==> src/rtl/csi2tx_yuv420_p2b_gen.sv <==
// YUV420 pixel-to-byte packer for the CSI-2 TX pixel path.
// Turns one pixel per cycle into a little-endian byte stream, packed into
// DW_BYTES-wide words, with a byte-enabled partial flush at line end.
module csi2tx_yuv420_p2b_gen #(
    parameter int unsigned DW_BYTES = 4
) (
    input  logic                  clk,
    input  logic                  rst_n,
    input  logic [31:0]           pixel_data,
    input  logic                  pixel_data_vld,
    input  logic                  line_start,
    input  logic                  line_end,
    input  logic                  line_odd,
    input  logic                  mode,
    input  logic                  convrn_enable,
    output logic [8*DW_BYTES-1:0] dw,
    output logic                  dw_vld,
    output logic [DW_BYTES-1:0]   dw_be,
    output logic                  dw_last,
    output logic                  protocol_err
);

    localparam int unsigned AW = 8 * (DW_BYTES + 1);
    localparam int unsigned WW = 8 * DW_BYTES;
    localparam int unsigned FW = $clog2(DW_BYTES + 2);
    localparam logic [FW-1:0] DW_FILL = FW'(DW_BYTES);

    typedef enum logic [1:0] {StIdle, StActive, StFlush} state_e;

    state_e state_q, state_d;

    // Accumulator keeps every byte at or above fill_q at zero, so a flush
    // can present the low lanes directly.
    logic [AW-1:0]       acc_q, acc_d, acc_app;
    logic [FW-1:0]       fill_q, fill_d, fill_app;
    logic                par_q, par_d, par_base;

    logic [WW-1:0]       dw_d;
    logic                vld_d, last_d, err_d;
    logic [DW_BYTES-1:0] be_d;

    logic [7:0]          y_b, u_b, v_b, b0, b1;
    logic                two_b;
    logic [15:0]         new_bytes;
    logic [FW-1:0]       nbytes;
    logic                unused_bits;

    assign y_b = pixel_data[27:20];
    assign u_b = pixel_data[17:10];
    assign v_b = pixel_data[7:0];
    assign unused_bits = ^{pixel_data[31:28], pixel_data[19:18], pixel_data[9:8]};

    // A line_start in the same cycle restarts parity before the pixel is used.
    assign par_base  = line_start ? 1'b0 : par_q;
    assign new_bytes = two_b ? {b1, b0} : {8'h00, b0};
    assign nbytes    = two_b ? FW'(2) : FW'(1);

    // Pick the chroma/luma bytes this pixel contributes; chroma goes first.
    always_comb begin
        b0    = y_b;
        b1    = y_b;
        two_b = 1'b0;
        if (!mode) begin
            if (!par_base) begin
                two_b = 1'b1;
                b0    = line_odd ? u_b : v_b;
            end
        end else if (!line_odd) begin
            two_b = 1'b1;
            b0    = par_base ? v_b : u_b;
        end
    end

    // FSM state register.
    always_ff @(posedge clk or negedge rst_n) begin
        if (!rst_n) begin
            state_q <= StIdle;
        end else begin
            state_q <= state_d;
        end
    end

    // FSM next-state logic.
    always_comb begin
        state_d = state_q;
        if (!convrn_enable) begin
            state_d = StIdle;
        end else begin
            unique case (state_q)
                StIdle:   if (line_start || pixel_data_vld) state_d = StActive;
                StActive: if (line_end) state_d = StFlush;
                StFlush:  state_d = StIdle;
                default:  state_d = StIdle;
            endcase
        end
    end

    // Accumulator update and next values of the registered outputs.
    always_comb begin
        acc_d    = acc_q;
        fill_d   = fill_q;
        par_d    = par_q;
        acc_app  = '0;
        fill_app = '0;
        dw_d     = '0;
        vld_d    = 1'b0;
        be_d     = '0;
        last_d   = 1'b0;
        err_d    = 1'b0;
        if (!convrn_enable) begin
            acc_d  = '0;
            fill_d = '0;
            par_d  = 1'b0;
        end else begin
            unique case (state_q)
                StIdle, StActive: begin
                    err_d    = (state_q == StIdle && line_end) ||
                               (state_q == StActive && line_start);
                    acc_app  = line_start ? '0 : acc_q;
                    fill_app = line_start ? '0 : fill_q;
                    par_d    = par_base;
                    if (pixel_data_vld) begin
                        acc_app  = acc_app | (AW'(new_bytes) << {fill_app, 3'b000});
                        fill_app = fill_app + nbytes;
                        par_d    = ~par_base;
                    end
                    if (fill_app >= DW_FILL) begin
                        dw_d   = acc_app[WW-1:0];
                        vld_d  = 1'b1;
                        be_d   = '1;
                        acc_d  = acc_app >> WW;
                        fill_d = fill_app - DW_FILL;
                        // A word that exactly ends the line is itself the last word.
                        last_d = (state_q == StActive) && line_end && (fill_d == '0);
                    end else begin
                        acc_d  = acc_app;
                        fill_d = fill_app;
                    end
                end
                StFlush: begin
                    err_d = pixel_data_vld || line_start;
                    if (fill_q != '0) begin
                        dw_d   = acc_q[WW-1:0];
                        vld_d  = 1'b1;
                        last_d = 1'b1;
                        for (int unsigned k = 0; k < DW_BYTES; k++) begin
                            be_d[k] = (FW'(k) < fill_q);
                        end
                    end
                    acc_d  = '0;
                    fill_d = '0;
                    par_d  = 1'b0;
                end
                default: begin
                    acc_d  = '0;
                    fill_d = '0;
                    par_d  = 1'b0;
                end
            endcase
        end
    end

    // Datapath and output registers.
    always_ff @(posedge clk or negedge rst_n) begin
        if (!rst_n) begin
            acc_q        <= '0;
            fill_q       <= '0;
            par_q        <= 1'b0;
            dw           <= '0;
            dw_vld       <= 1'b0;
            dw_be        <= '0;
            dw_last      <= 1'b0;
            protocol_err <= 1'b0;
        end else begin
            acc_q        <= acc_d;
            fill_q       <= fill_d;
            par_q        <= par_d;
            dw           <= dw_d;
            dw_vld       <= vld_d;
            dw_be        <= be_d;
            dw_last      <= last_d;
            protocol_err <= err_d;
        end
    end

endmodule

==> config.mk <==
export PLATFORM = ihp-sg13g2
export DESIGN_NAME = csi2tx_yuv420_p2b_gen
export DESIGN_NICKNAME = d
export VERILOG_FILES = /design/src/rtl/csi2tx_yuv420_p2b_gen.sv
export SDC_FILE = /design/constraint.sdc
export NUM_CORES = 1
export LEC_CHECK = 0
export BUFFER_PORTS_ARGS = -buffer_cell sg13g2_buf_2
export CORE_ASPECT_RATIO = 0.5
export CORE_UTILIZATION = 25
export DETAILED_ROUTE_END_ITERATION = 12
export GPL_TIMING_DRIVEN = 0
export SLEW_MARGIN = 20
export SYNTH_ARGS = -nofsm -noshare
export SYNTH_HDL_FRONTEND = slang
export SYNTH_SLANG_ARGS = --single-unit
==> constraint.sdc <==
create_clock -name clk -period 1 [get_ports clk]
set_input_delay 0.05 -clock clk [delete_from_list [all_inputs] [get_ports clk]]
set_output_delay 0.05 -clock clk [all_outputs]
set_load 0.02 [all_outputs]
# --- Word level (Yosys, flattened, before mapping) ---
# Index checks and enable logic that the tools add are counted.
word_totals:
  reg_bits: 85
  in_bits: 40
  out_inout_bits: 39
op_classes:
  add_sub_neg: 2
  order_cmp: 5
  eq_ne: 4
  shifts: 1
  mux: 47
  bitwise_logic: 2
  reduce_logical: 11
op_table:
  columns: ["op", "count"]
  rows:
  - ["$mux W40", 5]
  - ["$mux W32", 3]
  - ["$pmux W32 S2", 1]
  - ["$mux W8", 5]
  - ["$or A40 B40 Y40", 1]
  - ["$shl A16 B6 Y40", 1]
  - ["$mux W3", 7]
  - ["$mux W16", 1]
  - ["$mux W1", 13]
  - ["$mux W4", 3]
  - ["$mux W2", 4]
  - ["$pmux W4 S2", 1]
  - ["$lt A1 B3 Y1 const A", 2]
  - ["$lt A2 B3 Y1 const A", 2]
  - ["$ne A3 B3 Y1 const B", 2]
  - ["$pmux W1 S2", 3]
  - ["$logic_and A1 B1 Y1", 4]
  - ["$pmux W2 S2", 1]
  - ["$add A3 B2 Y3", 1]
  - ["$ge A3 B3 Y1 const B", 1]
  - ["$logic_not A3 Y1", 1]
  - ["$reduce_bool A3 Y1", 1]
  - ["$sub A3 B3 Y3 const B", 1]
  - ["$eq A2 B1 Y1 const B", 1]
  - ["6 further kinds", 7]

# --- Logic depth before layout (Yosys ltp) ---
# Gate-level depths: netlist (run 1).
depth:
  depth_word: 14
  mapped_depth: 11

# --- Least setup slack after synthesis (run 1) ---
# OpenSTA, ideal clock, no wires.
synth_timing:
  path_kind: "register to register"
  start: "register fill_q[1]"
  end: "register dw[7]"
  arrival_time_ps: 953
  required_ps: 884
  slack_ps: -69
  stages_incl_launch_ff: 11
  n_path_buf: 3
  path_cell_list: "dfrbpq_1 nand3b_1 buf_4 nor2_2 nand2_2 inv_4 nor2_2 inv_4 buf_8 buf_16 and2_1"
synth_between:
  elab_chain_len: 9
  elab_cells_between_ends: 14
  cone_classes: "add/sub: 1; order compare: 1; shift: 1; mux: 9; bitwise: 1; reduce/logical: 1"
synth_rtl:
  columns: ["item", "line", "source"]
  rows:
  - ["from (decl)", "35", "logic [FW-1:0] fill_q, fill_d, fill_app;"]
  - ["from (signal assigned)", "176", "fill_q <= fill_d;"]
  - ["$mux W3", "120", "fill_app = line_start ? '0 : fill_q;"]
  - ["$add A3 B2 Y3", "124", "fill_app = fill_app + nbytes;"]
  - ["$mux W3", "122", "if (pixel_data_vld) begin"]
  - ["$mux W3", "115", "unique case (state_q)"]
  - ["$mux W3", "110", "if (!convrn_enable) begin"]
  - ["$ge A3 B3 Y1", "127", "if (fill_app >= DW_FILL) begin"]
  - ["$mux W32", "127", null]
  - ["$pmux W32 S2 (*)", "115", null]
  - ["$mux W32 (*)", "110", null]
  - ["net dw_d[7]", "38", "logic [WW-1:0] dw_d;"]
  - ["to (signal assigned)", "178", "dw <= dw_d;"]
  - ["to (decl)", "16", "output logic [8*DW_BYTES-1:0] dw,"]
# The timed path passes the listed nets; every way through them passes the cells marked *. The select of a mux whose other input is x is not followed.
# A chain may end at the register's enable or synchronous reset.

# --- Worst setup path in the final report (run 1) ---
layout_timing:
  start: "register fill_q[1]"
  end: "register dw[27]"
# The elaborated chain is that of the path after synthesis.

==> flow_metrics.env, run 1 <==
export IMPL_status="complete, but fails checks"
export IMPL_violations="max-fanout violations, negative setup slack"
export IMPL_worstHoldPathType="primary input to flip-flop"
export IMPL_grt_overflow_total=0
export IMPL_vdd_drop_max_uv=13000
export IMPL_crit_buf_inv=6
export IMPL_cts_tree="done"
export IMPL_final_max_slew_viol_count=0
export IMPL_start_util=0.261
export IMPL_avgSynthCellArea_um2=16.7
export IMPL_finalWeightedCongestion=0.436
export IMPL_cts_num_sinks=83
export IMPL_dieArea_mm2=0.0461
export IMPL_die_y_um=161
export IMPL_cellLeakagePower_uw=1.30
export IMPL_setup_tns_ns=-14.97
export IMPL_synth_area_top_cells="dfrbpq_1 (51%), nand3_1 (6.2%), o21ai_1 (6.0%)"
export IMPL_power_frac_seq=0.511
export IMPL_numCtsBuffers=17
export IMPL_grt_pass1_wl_mm=33.0
export IMPL_grt_pass1_vias=4354
export IMPL_period_minus_slack_ns=1.27
export IMPL_switching_share=0.177
export IMPL_p_int_uw=7430
export IMPL_slew_limit_headroom=0.889
export IMPL_drive_above_1_share=0.298
export IMPL_cpMaxStageDelayCell="dfrbpq_2"
export IMPL_wire_per_inst_um=32.0
export IMPL_synth_fp_nets=514
export IMPL_areaGrowthSynthToFinish_pct=40.3
export IMPL_worst_slack_ns=-0.266
export IMPL_clock_latency_ns=0.30
export IMPL_critPathTopFamily="buffers and inverters"
export IMPL_cts_htree_levels=4
export IMPL_metal3WireLength_mm=8.11
export IMPL_synth_cell_type_count=32
export IMPL_rsz0062_at_grt="true"
export IMPL_crit_path_start_kind="flip-flop"
export IMPL_final_antenna_net_count=0
export IMPL_grt_max_degree=17
export IMPL_io_buffers=58
export IMPL_synth_top_area_share=0.513
export IMPL_yosys_warnings=1
export IMPL_tightest_slew_ns=0.278
export IMPL_crit_arrival_ns=1.41
export IMPL_drc_errors=0
export IMPL_drtIter0Drc=397
export IMPL_slowest_delay_ns=0.19
export IMPL_root_buffer="buf_8"
export IMPL_netlist_area_mm2=0.00792
export IMPL_drv_fanout=1
export IMPL_clockBufferDepth=2
export IMPL_synth_ff_type="dfrbpq_1"
export IMPL_coreArea_mm2=0.0304
export IMPL_die_width_um=287
export IMPL_end_kind="flip-flop"
export IMPL_wirelength_mm=21.5
export IMPL_vias_per_cell=6.61
export IMPL_drt_first_pass_iters=4
export IMPL_num_vias=4443
export IMPL_nWellTaps=0
export IMPL_path_cells="nand3b_1 > buf_4 > buf_16 > nor2_2 > nand2_2 > inv_4 > buf_16 > buf_16 > nand2_2 > buf_1 > o21ai_1"
export IMPL_final_nets=701
export IMPL_finalHoldViolCount=0
export IMPL_post_dp_hpwl_mm=15.1
export IMPL_ys_seq_area_frac=0.513
export IMPL_synth_most_common_cell="dfrbpq_1"
export IMPL_n_antenna_cell=0
export IMPL_clk_pin_slew_ns=0.03
export IMPL_synth_cells=474
export IMPL_synth_commonest_cells="dfrbpq_1 (83), nand3_1 (54), o21ai_1 (52), a21oi_1 (26), nand2_1 (26)"
export IMPL_fp_row_count=32
export IMPL_clock_power_share=0.390
export IMPL_max_freq_mhz=790
export IMPL_metal4_length_mm=1.38
export IMPL_switchingPower_uw=1590
export IMPL_floorplan_io_pins=79
export IMPL_antenna_found_initial=0
export IMPL_clock_skew_ns=0.0195
export IMPL_pwr_density_cell_mw_per_mm2=812
export IMPL_path_common_cell="buf_16"
export IMPL_dp_slack_ns=-0.951
export IMPL_pwr_share_comb=0.099
export IMPL_period_share=1.27
export IMPL_wl_metal2_mm=11.9
export IMPL_synth_seq_cells=83
export IMPL_track_usage=0.0625
export IMPL_synth_area_leader_cell="dfrbpq_1"
export IMPL_required_ns=1.15
export IMPL_critPathKind="flip-flop to flip-flop"
export IMPL_cap_violations=0
export IMPL_critPathMaxFanout=5
export IMPL_finalSetupViolations=75
registers in the layout, summed over array words and instances, names as in the netlist:
signal        cells
par_q             1
protocol_err      1
fill_q            2
dw_vld            1
dw_be             3
dw_last           1
acc_q            40
dw               32
state_q           2
per-stage QoR:
step	hold slack (ns)	utilization	power (uW)	area [um^2]	std cells
after floorplan	0.132	-	5020	8010	474
after global placement	0.219	0.281	5250	8530	532
after detailed placement	0.218	0.290	5290	8800	569
after CTS	0.0280	0.360	9020	10900	663
after global routing	0.0258	0.366	9270	11100	672
final	0.0432	0.366	9020	11100	672
worst paths after layout:
| kind | depth (start not counted) | end | from | slack (ns) |
|---|---|---|---|---|
| max in group asynchronous | 5 | dw_be[1] | rst_n | 0.13 |
| worst max register to register | 11 | dw[27] | fill_q[1] | -0.27 |
| worst min-delay path | 4 | state_q[0] | convrn_enable | 0.04 |
| worst min register to register | 1 | dw[6] | acc_q[6] | 0.26 |
| min in group asynchronous | 2 | dw[7] | rst_n | 0.13 |
| worst max-delay path | 11 | dw[27] | fill_q[1] | -0.27 |
what timing repair did:
item,in CTS,in global routing
hold buffers,2,0
setup buffers,71,13
pin swaps,55,21
gates resized for setup,104,20
endpoints found under the hold margin,3,0
setup endpoints to repair,79,87
kinds of logic (layout without fill, tap and decap cells):
logic type | count (synthesis) | count (layout) | synth area share
buf+inv | 60 | 258 | 0.0836
mux | 2 | 2 | 0.00458
simple gates | 193 | 193 | 0.219
compound gates | 131 | 131 | 0.170
xor+xnor | 5 | 5 | 0.00916
flops | 83 | 83 | 0.513
power groups by stage:
stage	logic [uW]	clock network, uW	registers (uW)
2_1_floorplan	378	0	4650
3_3_place_gp	596	0	4650
3_5_place_dp	641	0	4650
4_1_cts	837	3570	4610
5_1_grt	958	3700	4610
6_report	895	3520	4610
final cells by class:
class | count | area (um^2)
plain buffers | 41 | 601
inverters | 12 | 76.2
clock inverters | 13 | 70.8
repair buffers | 175 | 2160
multi-input cells | 331 | 3380
flip-flops and latches | 83 | 4070
clock buffers | 17 | 749
fillers | 1866 | 19300
tightest hold or removal path: stages:
cell	delay, ns
buf_2	0.07
nand2b_1	0.05
buf_2	0.10
a221oi_1	0.04
layer usage:
layer	track usage	vias to the layer above	part of all wire
Metal3	0.0846	236	0.38
Metal4	0.000654	14	0.064
Metal2	0.174	2074	0.55
Metal5	0	-	0.0061
Metal1	-	2119	-
cell usage in the layout, fill, tap and decap left out, types with 4 or more instances in the layout:
cell / count
buf_1: 89
dfrbpq_1: 79
buf_2: 71
nand3_1: 54
o21ai_1: 52
buf_16: 30
buf_8: 26
a22oi_1: 25
inv_1: 23
nand2_1: 23
and2_1: 20
a21o_1: 19
nor2_2: 18
nor2b_1: 18
a21oi_2: 18
buf_4: 15
nor3_1: 12
nand2b_1: 11
nor2_1: 9
a221oi_1: 9
nand3b_1: 8
a21oi_1: 8
nand2_2: 7
xnor2_1: 4
dfrbpq_2: 4
No activity file was read; power rests on OpenSTA's default activity.
==> run 2: changes to the inputs <==
--- a/config.mk
+++ b/config.mk
@@ -10,6 +10,7 @@
 export CORE_UTILIZATION = 25
 export DETAILED_ROUTE_END_ITERATION = 12
 export GPL_TIMING_DRIVEN = 0
+export MAX_ROUTING_LAYER = Metal4
 export SLEW_MARGIN = 20
 export SYNTH_ARGS = -nofsm -noshare
 export SYNTH_HDL_FRONTEND = slang
==> flow_metrics.env, run 2 (same netlist as run 1, synthesis figures left out) <==
export IMPL_largest_reg_flops=40
export IMPL_drive_above_1_share=0.298
export IMPL_slew_limit_headroom=0.887
export IMPL_rsz0062_at_grt="true"
export IMPL_dp_slack_ns=-0.951
export IMPL_required_ns=1.16
export IMPL_pwr_share_comb=0.099
export IMPL_cts_num_sinks=83
export IMPL_start_util=0.261
export IMPL_clockBufferDepth=2
export IMPL_final_max_slew_viol_count=0
export IMPL_fin_hold_ws_ns=0.0437
export IMPL_min_to="state_q[0]"
export IMPL_violations="max-fanout violations, negative setup slack"
export IMPL_use_metal3=0.0847
export IMPL_nWellTaps=0
export IMPL_drv_fanout=1
export IMPL_top_register="acc_q"
export IMPL_most_common_layout_cells="buf_1 (89), dfrbpq_1 (79), buf_2 (71)"
export IMPL_num_vias=4433
export IMPL_post_dp_hpwl_mm=15.1
export IMPL_period_minus_slack_ns=1.28
export IMPL_status="complete, but fails checks"
export IMPL_clock_latency_ns=0.30
export IMPL_busiest_layer="Metal2"
export IMPL_final_nets=701
export IMPL_period_share=1.28
export IMPL_grt_pass1_vias=4423
export IMPL_use_metal4=0.00402
export IMPL_cts_htree_levels=4
export IMPL_largest_registers="acc_q (40), dw (32), dw_be (3)"
export IMPL_track_usage=0.0861
export IMPL_switchingPower_uw=1600
export IMPL_vias_per_cell=6.60
export IMPL_dpl_cell_area_mm2=0.00880
export IMPL_wire_per_inst_um=32.0
export IMPL_dieArea_mm2=0.0461
export IMPL_tightest_slew_ns=0.284
export IMPL_worst_slack_ns=-0.277
export IMPL_fp_row_count=32
export IMPL_p_int_uw=7430
export IMPL_reg2reg_depth=10
export IMPL_grt_max_degree=17
export IMPL_crit_path_start_kind="flip-flop"
export IMPL_clk_pin_slew_ns=0.03
export IMPL_critPathKind="flip-flop to flip-flop"
export IMPL_clock_power_share=0.390
export IMPL_drtIter0Drc=447
export IMPL_final_antenna_net_count=0
export IMPL_die_y_um=161
export IMPL_final_common_cell="buf_1"
export IMPL_power_uw=9030
export IMPL_areaGrowthSynthToFinish_pct=40.3
export IMPL_pwr_density_cell_mw_per_mm2=812
export IMPL_antenna_found_initial=0
export IMPL_io_buffers=58
export IMPL_clock_skew_ns=0.0190
export IMPL_finalSetupViolations=75
export IMPL_numCtsBuffers=17
export IMPL_drc_errors=0
export IMPL_hold_start="convrn_enable"
export IMPL_power_frac_seq=0.511
export IMPL_root_buffer="buf_8"
export IMPL_cts_tree="done"
export IMPL_whs_path_depth=4
export IMPL_finalHoldViolCount=0
export IMPL_die_width_um=287
export IMPL_reg2reg_from="fill_q[0]"
export IMPL_metal2_usage=0.170
export IMPL_cellLeakagePower_uw=1.30
export IMPL_n_antenna_cell=0
export IMPL_cap_violations=0
export IMPL_final_core_util=0.366
export IMPL_vdd_drop_max_uv=13000
export IMPL_wirelength_mm=21.5
export IMPL_critPathMaxFanout=6
export IMPL_coreArea_mm2=0.0304
export IMPL_drt_first_pass_iters=5
export IMPL_max_freq_mhz=783
export IMPL_floorplan_io_pins=79
export IMPL_finalWeightedCongestion=0.533
export IMPL_final_cell_area_mm2=0.0111
export IMPL_crit_arrival_ns=1.44
export IMPL_grt_pass1_wl_mm=33.1
export IMPL_nFillCells=1866
export IMPL_r2r_end="acc_q[17]"
export IMPL_end_kind="flip-flop"
export IMPL_reg2reg_slack_ns=-0.28
export IMPL_grt_overflow_total=0
export IMPL_worstHoldPathType="primary input to flip-flop"
export IMPL_switching_share=0.177
## run 2: cell counts in the layout (fill, tap and decap cells not counted)
Identical to the previous run, type by type.
## run 2: repair_timing
item / CTS / global route
gates resized for setup: 104 / 20
gates cloned: 0 / 0
hold buffers: 2 / 0
setup endpoints to repair: 79 / 87
setup buffers: 71 / 13
hold endpoints to repair: 3 / 0
pin swaps: 55 / 21
## run 2: final cells by class
type | count | area (um^2) | share of cell area
flip-flops and latches | 83 | 4070 | 0.366
multi-input cells | 331 | 3380 | 0.304
repair buffers | 175 | 2160 | 0.195
clock buffers | 17 | 749 | 0.0674
plain buffers | 41 | 601 | 0.0540
inverters | 12 | 76.2 | 0.00686
clock inverters | 13 | 70.8 | 0.00637
## run 2: layer usage
layer | routed length, um | part of all wire
Metal2 | 11800 | 0.55
Metal3 | 8230 | 0.38
Metal4 | 1430 | 0.067
Metal5 | 0 | 0
## run 2: power groups by stage
stage               clock, uW  sequential [uW]  combinational (uW)
global route             3700             4610                 958
CTS                      3570             4610                 837
finish                   3520             4610                 896
floorplan                   0             4650                 378
detailed placement          0             4650                 641
global placement            0             4650                 596
## run 2: worst max-delay path by stage
stage | slack [ns] | endpoint | cells past startpoint | startpoint
floorplan | -0.06 | dw[7] | 10 | fill_q[1]
global placement | -0.38 | acc_q[5] | 5 | state_q[1]
detailed placement | -0.95 | dw[15] | 13 | fill_q[0]
CTS | -0.23 | dw[27] | 11 | fill_q[0]
global route | -0.36 | acc_q[17] | 10 | fill_q[1]
finish | -0.28 | acc_q[17] | 10 | fill_q[0]
## run 2: critical path, stage by stage, from the launching register on
cell      delay (ns)
dfrbpq_2        0.19
buf_8           0.08
buf_16          0.07
nor2b_2         0.06
a221oi_1        0.10
buf_4           0.13
buf_1           0.08
nor2_2          0.10
buf_8           0.11
nand2_2         0.11
o21ai_1         0.12
## run 2: through the flow
stage / cells / TNS (ns)
5_1_grt: 672 / -21.21
3_5_place_dp: 569 / -48.22
3_3_place_gp: 532 / -46.00
4_1_cts: 663 / -12.20
2_1_floorplan: 474 / -1.37
6_report: 672 / -15.38
